File: src/rtl/data_write_buffer.sv
// L1D write buffer between the data-array write arbiter and the data SRAM write port.
// Coalesces back-to-back writes to the same word, drains only on read-idle cycles, and forwards pending bytes.
module data_write_buffer #(
    parameter int DEPTH  = 2,
    parameter int DATA_W = 32,
    parameter int SET_W  = 8,
    parameter int NBLK   = 4,
    parameter int NWAY   = 4
) (
    input  logic                clock,
    input  logic                reset,
    output logic                io_req_ready,
    input  logic                io_req_valid,
    input  logic [DATA_W-1:0]   io_req_bits_data,
    input  logic [SET_W-1:0]    io_req_bits_set,
    input  logic [NBLK-1:0]     io_req_bits_blockSelOH,
    input  logic [NWAY-1:0]     io_req_bits_way,
    input  logic [DATA_W/8-1:0] io_req_bits_mask,
    input  logic                io_rd_valid,
    output logic                io_sram_wen,
    output logic [DATA_W-1:0]   io_sram_data,
    output logic [SET_W-1:0]    io_sram_set,
    output logic [NBLK-1:0]     io_sram_blockSelOH,
    output logic [NWAY-1:0]     io_sram_way,
    output logic [DATA_W/8-1:0] io_sram_mask,
    input  logic [SET_W-1:0]    io_fwd_set,
    input  logic [NBLK-1:0]     io_fwd_blockSelOH,
    input  logic [NWAY-1:0]     io_fwd_way,
    output logic                io_fwd_hit,
    output logic [DATA_W-1:0]   io_fwd_data,
    output logic [DATA_W/8-1:0] io_fwd_mask,
    output logic                io_empty
);
    localparam int MASK_W = DATA_W / 8;
    localparam int PTR_W  = $clog2(DEPTH);
    localparam int CNT_W  = PTR_W + 1;

    logic [DATA_W-1:0] data_q [DEPTH];
    logic [SET_W-1:0]  set_q  [DEPTH];
    logic [NBLK-1:0]   blk_q  [DEPTH];
    logic [NWAY-1:0]   way_q  [DEPTH];
    logic [MASK_W-1:0] mask_q [DEPTH];

    logic [PTR_W-1:0] head_q;
    logic [PTR_W-1:0] tail_q;
    logic [PTR_W-1:0] young;
    logic [PTR_W-1:0] fwd_idx;
    logic [CNT_W-1:0] count_q;
    logic             fire;
    logic             drain;
    logic             young_match;
    logic             merge;
    logic             alloc;

    function automatic logic [DATA_W-1:0] merge_bytes(
        input logic [DATA_W-1:0] old_d,
        input logic [DATA_W-1:0] new_d,
        input logic [MASK_W-1:0] m
    );
        logic [DATA_W-1:0] r;
        r = old_d;
        for (int i = 0; i < MASK_W; i++) begin
            if (m[i]) r[i*8 +: 8] = new_d[i*8 +: 8];
        end
        return r;
    endfunction

    assign io_req_ready = (count_q != CNT_W'(DEPTH));
    assign io_empty     = (count_q == '0);
    assign fire         = io_req_valid & io_req_ready;
    assign drain        = ~io_empty & ~io_rd_valid;
    assign young        = tail_q - PTR_W'(1);
    assign young_match  = (set_q[young] == io_req_bits_set) &&
                          (blk_q[young] == io_req_bits_blockSelOH) &&
                          (way_q[young] == io_req_bits_way);
    // A youngest entry leaving for the SRAM this cycle cannot absorb the write; it gets a fresh slot.
    assign merge        = fire & ~io_empty & young_match & ~(drain & (count_q == CNT_W'(1)));
    assign alloc        = fire & ~merge;

    assign io_sram_wen        = drain;
    assign io_sram_data       = data_q[head_q];
    assign io_sram_set        = set_q[head_q];
    assign io_sram_blockSelOH = blk_q[head_q];
    assign io_sram_way        = way_q[head_q];
    assign io_sram_mask       = mask_q[head_q];

    always_ff @(posedge clock or negedge reset) begin
        if (!reset) begin
            head_q  <= '0;
            tail_q  <= '0;
            count_q <= '0;
            for (int i = 0; i < DEPTH; i++) begin
                data_q[i] <= '0;
                set_q[i]  <= '0;
                blk_q[i]  <= '0;
                way_q[i]  <= '0;
                mask_q[i] <= '0;
            end
        end else begin
            if (merge) begin
                data_q[young] <= merge_bytes(data_q[young], io_req_bits_data, io_req_bits_mask);
                mask_q[young] <= mask_q[young] | io_req_bits_mask;
            end else if (alloc) begin
                data_q[tail_q] <= io_req_bits_data;
                set_q[tail_q]  <= io_req_bits_set;
                blk_q[tail_q]  <= io_req_bits_blockSelOH;
                way_q[tail_q]  <= io_req_bits_way;
                mask_q[tail_q] <= io_req_bits_mask;
                tail_q         <= tail_q + PTR_W'(1);
            end
            if (drain) head_q <= head_q + PTR_W'(1);
            if (alloc && !drain)      count_q <= count_q + CNT_W'(1);
            else if (!alloc && drain) count_q <= count_q - CNT_W'(1);
        end
    end

    always_comb begin
        io_fwd_hit  = 1'b0;
        io_fwd_mask = '0;
        io_fwd_data = '0;
        fwd_idx     = head_q;
        // Oldest to youngest, so bytes from younger entries overwrite older ones.
        for (int k = 0; k < DEPTH; k++) begin
            fwd_idx = head_q + PTR_W'(k);
            if ((CNT_W'(k) < count_q) &&
                (set_q[fwd_idx] == io_fwd_set) &&
                (blk_q[fwd_idx] == io_fwd_blockSelOH) &&
                (way_q[fwd_idx] == io_fwd_way)) begin
                io_fwd_hit  = 1'b1;
                io_fwd_mask = io_fwd_mask | mask_q[fwd_idx];
                io_fwd_data = merge_bytes(io_fwd_data, data_q[fwd_idx], mask_q[fwd_idx]);
            end
        end
    end
endmodule

File: config.mk
export PLATFORM = ihp-sg13g2
export DESIGN_NAME = data_write_buffer
export DESIGN_NICKNAME = d
export VERILOG_FILES = /design/src/rtl/data_write_buffer.sv
export SDC_FILE = /design/constraint.sdc
export NUM_CORES = 1
export LEC_CHECK = 0
export BUFFER_PORTS_ARGS = -buffer_cell sg13g2_buf_4
export CAP_MARGIN = 5
export CELL_PAD_IN_SITES_DETAIL_PLACEMENT = 1
export CELL_PAD_IN_SITES_GLOBAL_PLACEMENT = 1
export CORE_ASPECT_RATIO = 1.5
export CORE_MARGIN = 24
export CORE_UTILIZATION = 50
export DETAILED_ROUTE_END_ITERATION = 10
export PLACE_DENSITY_LB_ADDON = 0.1
export RECOVER_POWER = 25
export SYNTH_ARGS = -nofsm -noshare
export SYNTH_HDL_FRONTEND = slang
export SYNTH_SLANG_ARGS = --single-unit
File: constraint.sdc
create_clock -name clock -period 4.7 [get_ports clock]
set_input_delay 0.94 -clock clock [delete_from_list [all_inputs] [get_ports clock]]
set_output_delay 0.94 -clock clock [all_outputs]
set_load 0.02 [all_outputs]
Word level (Yosys, flattened, before mapping)
Index checks and enable logic that the tools add are counted.

Bits in registers: 108. Bits in latches: 0. Bits in read-only memories: 0. Bits of input ports: 72. Memory bits (writable): 0. Logic and storage cells: 162. Memories: 0. Output and inout bits: 92.

Reduce and logical (&&, ||, !) cells: 18. Shift operators: 0. Bitwise gates (word level): 17. Order comparisons: 8. Multipliers: 0. $add $sub $neg: 5. Mux-type cells: 90. Div/mod/pow operators: 0. Equality and inequality tests: 11.

Operators by type and width (count): $mux 32 (13); $mux 8 (28); $bwmux 64 (2); $mux 64 (2); $mux 4 (31); $demux 32 s1 (2); $bwmux 8 (4); $eq 4x4->1 (6); $eq 8x8->1 (3); $bwmux 16 (1); $logic_and 1x1->1 (12); $demux 4 s1 (2); $demux 8 s1 (1); $ge 2x2->1 const B (4); $not 1->2 (4); $or 4x4->4 (2); $and 1x1->1 (7); $lt 1x2->1 const A (2); $lt 2x1->1 const B (2); $mux 2 (2); $not 1->1 (4); $reduce_bool 2->1 (2); $add 1x1->1 const B (2); $add 2x1->2 const B (1); other kinds (8) (10).

Logic depth before layout (Yosys ltp)
Gate-level depths: netlist of run 1.

Depth in word-level cells: 16. Gate-level depth with buffers: 14. Gate-level depth less buffers: 8.

Least setup slack after synthesis of run 1
No wires, ideal clock.

Kind: input port to output port. Start point: in io_fwd_way[3]. End point: out io_fwd_data[28]. Arrival: 2.052 ns. Path buffers: 4. Path slack: 1.708 ns. Cell stages on the path: 11. Data required time: 3.760 ns. Cell sequence: xnor2_1 nand4_1 nor4_2 buf_4 and2_1 buf_8 o21ai_1 buf_4 buf_4 nand3_1 a22oi_1.

Cells in the longest elaborated chain, start to end: 5. Elaborated cells on any way between the ends: 7. Classes of those cells: eq/ne: 2; mux: 3; reduce/logical: 2.

RTL lines: start: declaration (line 28) `input logic [NWAY-1:0] io_fwd_way,`; $eq 4x4->1 (line 128) `(way_q[fwd_idx] == io_fwd_way)) begin`; $logic_and 1x1->1 (line 127) `(blk_q[fwd_idx] == io_fwd_blockSelOH) &&`; $mux 32 (line 125) `if ((CNT_W'(k) < count_q) &&`; $mux 8 (line 63) `if (m[i]) r[i*8 +: 8] = new_d[i*8 +: 8];`; $mux 32 * (line 125); end: declaration (line 30) `output logic [DATA_W-1:0] io_fwd_data,`.

Mark *: on every way between the ends. The rest lies on a longest branch, timed or not.

Worst setup path in the final report of run 1
Start point: reg head_q. End point: out io_fwd_data[12].

Cells in the longest elaborated chain, start to end: 11. Elaborated cells on any way between the ends: 49. Classes of those cells: add/sub: 1; eq/ne: 6; mux: 34; bitwise: 2; reduce/logical: 6.

RTL lines: start: declaration (line 44) `logic [PTR_W-1:0] head_q;`; start signal: assignment (line 111) `if (drain) head_q <= head_q + PTR_W'(1);`; $not 1->2 (not written as such); $mux 8 (not written as such) (3 in a row) (line 126) `(set_q[fwd_idx] == io_fwd_set) &&`; $eq 8x8->1 (line 126); $logic_and 1x1->1 (line 125); $logic_and 1x1->1 (line 126); $logic_and 1x1->1 (line 127); $mux 32 (line 125); $mux 8 (line 63); $mux 32 * (line 125).

Mark *: on every way between the ends. The rest lies on a longest branch, timed or not. The select of a mux whose other input is x is not followed.

==> reports/metrics.cfg, run 1 <==
[run_status]
status=complete, but fails checks
violations=max-fanout violations

[global_route]
grt_overflow=0
track_usage_pct=10.78
grt_use_metal2_pct=29.33
grt_use_metal4_pct=0.6012
metal3_usage_pct=14.93
grt_pass1_vias=8889
grt_max_degree=17
grt_pass1_wl_mm=65.94
antenna_found_initial=0
gr-max-usage-layer=Metal2

[cells_and_area]
seq_area_um2=5291
layout-drive-gt1-share_pct=15.23
multi_input_area_um2=9270
num_antenna_cells=0
nFillCells=2197
final_nets=1324
area_growth_pct=13.87

[timing]
worst_pin_slew_ps=441.5
drv_fanout=1
drv_slew=0
period_needed_ps=4017
hold_viol=0
relSlewSlack_pct=82.39
skew_ps=4.119
rsz0062_at_grt=no
setup_violations=0
post-route-period-util_pct=85.48
clock.fmax_mhz=248.9
holdWs_ps=343.2
fin_tns_setup_ps=0
fin_ws_ps=682.6

[run]
cap_violations=0

[drt]
drt-metal2-wl_mm=23.79
drtIter0Drc=684
wl_per_cell_um=34.64
route.metal4.wl_mm=1.950
num_vias=8771
dr.pass1.iters=4
viasPerCell=6.994
wl_metal3_mm=17.71
wl_mm=43.44
route.antenna.remaining_nets=0
drc_errors=0

[synthesis]
avgSynthCellArea_um2=14.83
yosys_warnings=1
ys_types=33
ys_seq_area_share_pct=32.08
synth.area.top_cells=dfrbpq_1 (32%), mux2_1 (16%), a221oi_1 (6.4%), o21ai_1 (5.9%), buf_1 (4.8%)
yosysTopAreaCell=dfrbpq_1
synth_area_um2=16490
synth_fp_nets=1184
syn_inst=1112
ys.flop_type=dfrbpq_1
synth_most_common_cell=mux2_1
synth_seq_cells=108
yosysTopAreaCellShare_pct=32.08
netlist_top_cells_count=mux2_1 (142), buf_1 (109), dfrbpq_1 (108), o21ai_1 (108), nand2_1 (86)

[clocking]
cts-resized-gates=0
cts.sinks=108
clockBufferDepth=2
tritoncts=built
numCtsBuffers=17
htreeDepth=4
clkSlewWorstSetupHoldPaths_ps=30
ctsHoldBuffers=0
clk_latency_ps=300
cts_root_buf=buf_8
postCtsSetupBuffers=0

[floorplanning]
rows=58
ios=164
nWellTaps=0
placeableCoreArea_um2=32410
die_area_um2=53080
die_w_um=196.3
die_h_um=270.4
initial_core_util_pct=50.88

[setup_path]
critPathSlowestCell=nor4_2
crit_end=io_fwd_data[12]
crit_path_end_kind=output pin
crit_arrival_ps=3080
crit_chain=buf_1, buf_1, mux2_1, xnor2_1, nand4_1, nor4_2, buf_1, nand2_1, a22oi_1, buf_1, buf_1, nand2b_1, a22oi_1, buf_4
critical_path.startpoint_type=register
r2r_slack_ps=1670
worstReg2RegStart=tail_q$_DFFE_PN0P_
r2r_cells=12
startpoint=head_q$_DFFE_PN0P_
worstReg2RegEnd=data_q[5]$_DFFE_PN0P_
crit_path_max_fanout=8
crit_top_cell=buf_1
crit_required_ps=3760
critPathKind=reg -> out
max_stage_delay_ps=380

[place]
dp_worst_setup_slack_ps=953.5
io_buffer_count=163
hpwl_mm=34.65
gp_congestion=0.5278

[pwr]
vdd_drop_max_uv=7304
p_leak_nw=857.4
power_density_nw_per_um2=321.6

[hold_path]
hold_class=reg -> reg

## per-stage QoR
step / util (%) / instances / power [mW] / area [um2]
after detailed placement: 55.59 / 1233 / 5.259 / 18020
after floorplan: - / 1112 / 4.243 / 16490
after global routing: 57.94 / 1254 / 6.379 / 18780
after CTS: 57.97 / 1254 / 6.071 / 18790
final: 57.94 / 1254 / 6.041 / 18780
after global placement: 55.59 / 1233 / 5.190 / 18020
## cells in the final DEF, fill, tap and decap left out, drive strengths merged
cell type  instances
nor2              46
nand2             87
o21ai            108
and3               3
a21oi             78
nor3              43
nand2b            48
dfrbpq           108
buf              303
nand3             25
or2                1
and4               5
or3                1
nor4               4
mux2             143
inv               40
and2              19
xnor2             52
a21o               6
nand4             16
a221oi            73
nor2b              5
a22oi             40
## cells by family (layout without fill, tap and decap cells)
group                     after synthesis  after routing  synth area share (%)
and+or+nand+nor                       303            303                 16.13
xor gates and xnor gates               52             52                 4.577
DFF                                   108            108                 32.08
muxes                                 143            143                 15.74
buffers and inverters                 201            343                 11.72
AOI/OAI and AO/OA                     305            305                 19.75
## power breakdown
part,internal (mW),total (mW),switching [mW]
combinational,1.46,2.98,1.52
clock,0.512,0.797,0.284
sequential,1.85,2.27,0.420
total,3.82,6.04,2.22
## registers in the layout, indices dropped and copies added, names as in the netlist
register and cells:
count_q 2, tail_q 1, mask_q 8, blk_q 8, set_q 16, way_q 8, head_q 1, data_q 64
## area by class of cell
type	count	area share, %
Clock buffer	17	3.990
Clock inverter	4	0.1159
Inverter	36	1.043
Multi-Input combinational cell	803	49.36
Sequential cell	108	28.17
Timing Repair Buffer	286	17.32
## worst max-delay path: cells and delay by family (launching register included)
family / cells / cell delay [ps]
AO/OA/AOI/OAI: 2 / 240
flip-flops: 1 / 330
AND/OR/NAND/NOR: 4 / 730
multiplexers: 1 / 210
XOR/XNOR: 1 / 180
buffers and inverters: 6 / 1080
## worst min-delay path by stage
stage                           from               endpoint  slack, ps  cells after the start
6_report        blk_q[4]$_DFFE_PN0P_   blk_q[4]$_DFFE_PN0P_        340                      1
2_1_floorplan   blk_q[2]$_DFFE_PN0P_   blk_q[2]$_DFFE_PN0P_        320                      1
3_3_place_gp   set_q[10]$_DFFE_PN0P_  set_q[10]$_DFFE_PN0P_        330                      1
3_5_place_dp    set_q[4]$_DFFE_PN0P_   set_q[4]$_DFFE_PN0P_        340                      1
5_1_grt         way_q[2]$_DFFE_PN0P_   way_q[2]$_DFFE_PN0P_        360                      1
4_1_cts         blk_q[1]$_DFFE_PN0P_   blk_q[1]$_DFFE_PN0P_        350                      1
## per-layer routing
metal	part of all wire, %	vias up
Metal2	55	4201
Metal4	4.5	0
Metal1	-	4307
Metal3	41	263
Metal5	0	-
Power figures use the tool's default switching activity.
==> run 2: changes to the inputs <==
--- a/config.mk
+++ b/config.mk
@@ -11,7 +11,7 @@
 export CELL_PAD_IN_SITES_GLOBAL_PLACEMENT = 1
 export CORE_ASPECT_RATIO = 1.5
 export CORE_MARGIN = 24
-export CORE_UTILIZATION = 50
+export CORE_UTILIZATION = 46
 export DETAILED_ROUTE_END_ITERATION = 10
 export PLACE_DENSITY_LB_ADDON = 0.1
 export RECOVER_POWER = 25
==> constraint.sdc (replaced) <==
create_clock -name clock -period 4.2 [get_ports clock]
set_input_delay 0.84 -clock clock [delete_from_list [all_inputs] [get_ports clock]]
set_output_delay 0.84 -clock clock [all_outputs]
set_load 0.02 [all_outputs]
==> reports/metrics.cfg, run 2 (synthesis results as in run 1) <==
[cells_and_area]
area_growth_pct=13.86  ; about the same
seq_area_um2=5291  ; unchanged
largest_register_ffs=64  ; unchanged
layout-drive-gt1-share_pct=15.15  ; -0.080 points
reg_top3=data_q x64, set_q x16
finalNonFillerCells=1254  ; unchanged
final_cell_mix=buf_4 (162), mux2_1 (142), buf_1 (124), o21ai_1 (108), dfrbpq_1 (108)
nFillCells=2407  ; +9.6%
fin_area_um2=18780  ; about the same
regMostFlops=data_q
final_nets=1324  ; unchanged
multi_input_area_um2=9270  ; unchanged
num_antenna_cells=0  ; unchanged
final_common_cell=buf_4

[floorplanning]
initial_core_util_pct=47.05  ; -3.8 points
ios=164  ; unchanged
die_area_um2=56710  ; +6.8%
die_w_um=202.6  ; +3.2%
nWellTaps=0  ; unchanged
placeableCoreArea_um2=35050  ; +8.2%
rows=60  ; +3.4%
die_h_um=279.9  ; +3.5%

[clocking]
cts.sinks=108  ; unchanged
clk_latency_ps=300  ; about the same
htreeDepth=4  ; unchanged
cts_root_buf=buf_8
clockBufferDepth=2  ; unchanged
cts-resized-gates=0  ; unchanged
clkSlewWorstSetupHoldPaths_ps=30  ; about the same
postCtsSetupBuffers=0  ; unchanged
tritoncts=built
numCtsBuffers=17  ; unchanged
ctsHoldBuffers=0  ; unchanged

[place]
hpwl_mm=35.59  ; +2.7%
dp_cells=1233  ; unchanged
gp_congestion=0.5324  ; +0.87%
place_area_um2=18020  ; about the same
io_buffer_count=163  ; unchanged

[pwr]
vdd_drop_max_uv=7129  ; -2.4%
p_leak_nw=1023  ; +19%
power_density_nw_per_um2=360.6  ; +12%

[global_route]
track_usage_pct=10.27  ; -0.51 points
grt_pass1_wl_mm=66.86  ; +1.4%
grt_pass1_vias=8859  ; -0.34%
grt_overflow=0  ; unchanged
grt_max_degree=17  ; unchanged
antenna_found_initial=0  ; unchanged

[drt]
wl_mm=44.04  ; +1.4%
drtIter0Drc=648  ; -5.3%
wl_metal3_mm=18.39  ; +3.8%
drc_errors=0  ; unchanged
route.metal4.wl_mm=1.862  ; -4.5%
drt-metal2-wl_mm=23.79  ; about the same
wl_per_cell_um=35.12  ; +1.4%
dr.pass1.iters=4  ; unchanged
viasPerCell=7.019  ; +0.35%
route.antenna.remaining_nets=0  ; unchanged
num_vias=8802  ; +0.35%

[setup_path]
critPathKind=reg -> out
critical_path.startpoint_type=register
crit_path_end_kind=output pin
r2r_cells=13  ; +1
crit_required_ps=3360  ; -400 ps
startpoint=head_q$_DFFE_PN0P_
worstReg2RegStart=tail_q$_DFFE_PN0P_
crit_path_max_fanout=8  ; unchanged
crit_end=io_fwd_data[12]
worstReg2RegEnd=way_q[4]$_DFFE_PN0P_
crit_arrival_ps=2860  ; -220 ps
r2r_slack_ps=1370  ; -300 ps

[timing]
post-route-period-util_pct=88.15
setup_violations=0  ; unchanged
relSlewSlack_pct=80.61  ; -1.8 points
fin_tns_setup_ps=0  ; unchanged
drv_fanout=1  ; unchanged
clock.fmax_mhz=270.1
rsz0062_at_grt=no
holdWs_ps=343.2  ; -0.04500 ps
drv_slew=0  ; unchanged
skew_ps=5.519  ; +1.400 ps
hold_viol=0  ; unchanged
period_needed_ps=3702
worst_pin_slew_ps=486.2  ; +44.66 ps

[run_status]
status=complete, but fails checks
violations=max-fanout violations

[run]
cap_violations=0  ; unchanged

[hold_path]
hold_class=reg -> reg

==> run 2: changes by cell type in the layout (fill, tap and decap cells not counted) <==
| cell | change |
|---|---|
| buf_2 | -1 |
| buf_1 | +1 |
==> run 2: critical path, stage by stage, from the launching register on <==
cell and delay (ps):
dfrbpq_1 300, buf_1 270, mux2_1 220, xnor2_1 230, nand4_1 190, nor4_2 300, buf_1 210, nand2_1 80
a22oi_1 120, buf_1 170, buf_1 170, nand2b_1 100, a22oi_1 80, buf_4 100
==> run 2: power by group <==
group	switching, mW	internal [mW]
sequential	0.461	2.07
combinational	1.72	1.63
clock	0.324	0.573
total	2.50	4.27
==> run 2: how the worst min path moves through the flow <==
stage,startpoint,end,depth (start not counted)
finish,set_q[14]$_DFFE_PN0P_,set_q[14]$_DFFE_PN0P_,1
global route,set_q[8]$_DFFE_PN0P_,set_q[8]$_DFFE_PN0P_,1
CTS,blk_q[5]$_DFFE_PN0P_,blk_q[5]$_DFFE_PN0P_,1
detailed placement,set_q[14]$_DFFE_PN0P_,set_q[14]$_DFFE_PN0P_,1
global placement,set_q[10]$_DFFE_PN0P_,set_q[10]$_DFFE_PN0P_,1
floorplan,blk_q[2]$_DFFE_PN0P_,blk_q[2]$_DFFE_PN0P_,1
==> run 2: metrics by stage <==
stage	util, %	setup WS (ps)	total power [mW]
3_5_place_dp	51.39	691.0	5.896
3_3_place_gp	51.39	739.0	5.845
6_report	53.57	497.6	6.771
5_1_grt	53.57	261.7	7.172
4_1_cts	53.59	469.1	6.813
2_1_floorplan	-	1408	4.748
==> run 2: area by class of cell <==
cell class	instances	share of cell area (%)
inverter	36	1.043
timing repair buffer	286	17.31
clock inverter	4	0.1159
sequential	108	28.17
clock buffer	17	3.990
multi-input combinational	803	49.36
==> run 2: metal layers <==
layer | global-route usage [%] | part of all wire [%]
Metal3 | 14.56 | 42
Metal5 | 0 | 0
Metal2 | 27.59 | 54
Metal4 | 0.5886 | 4.2
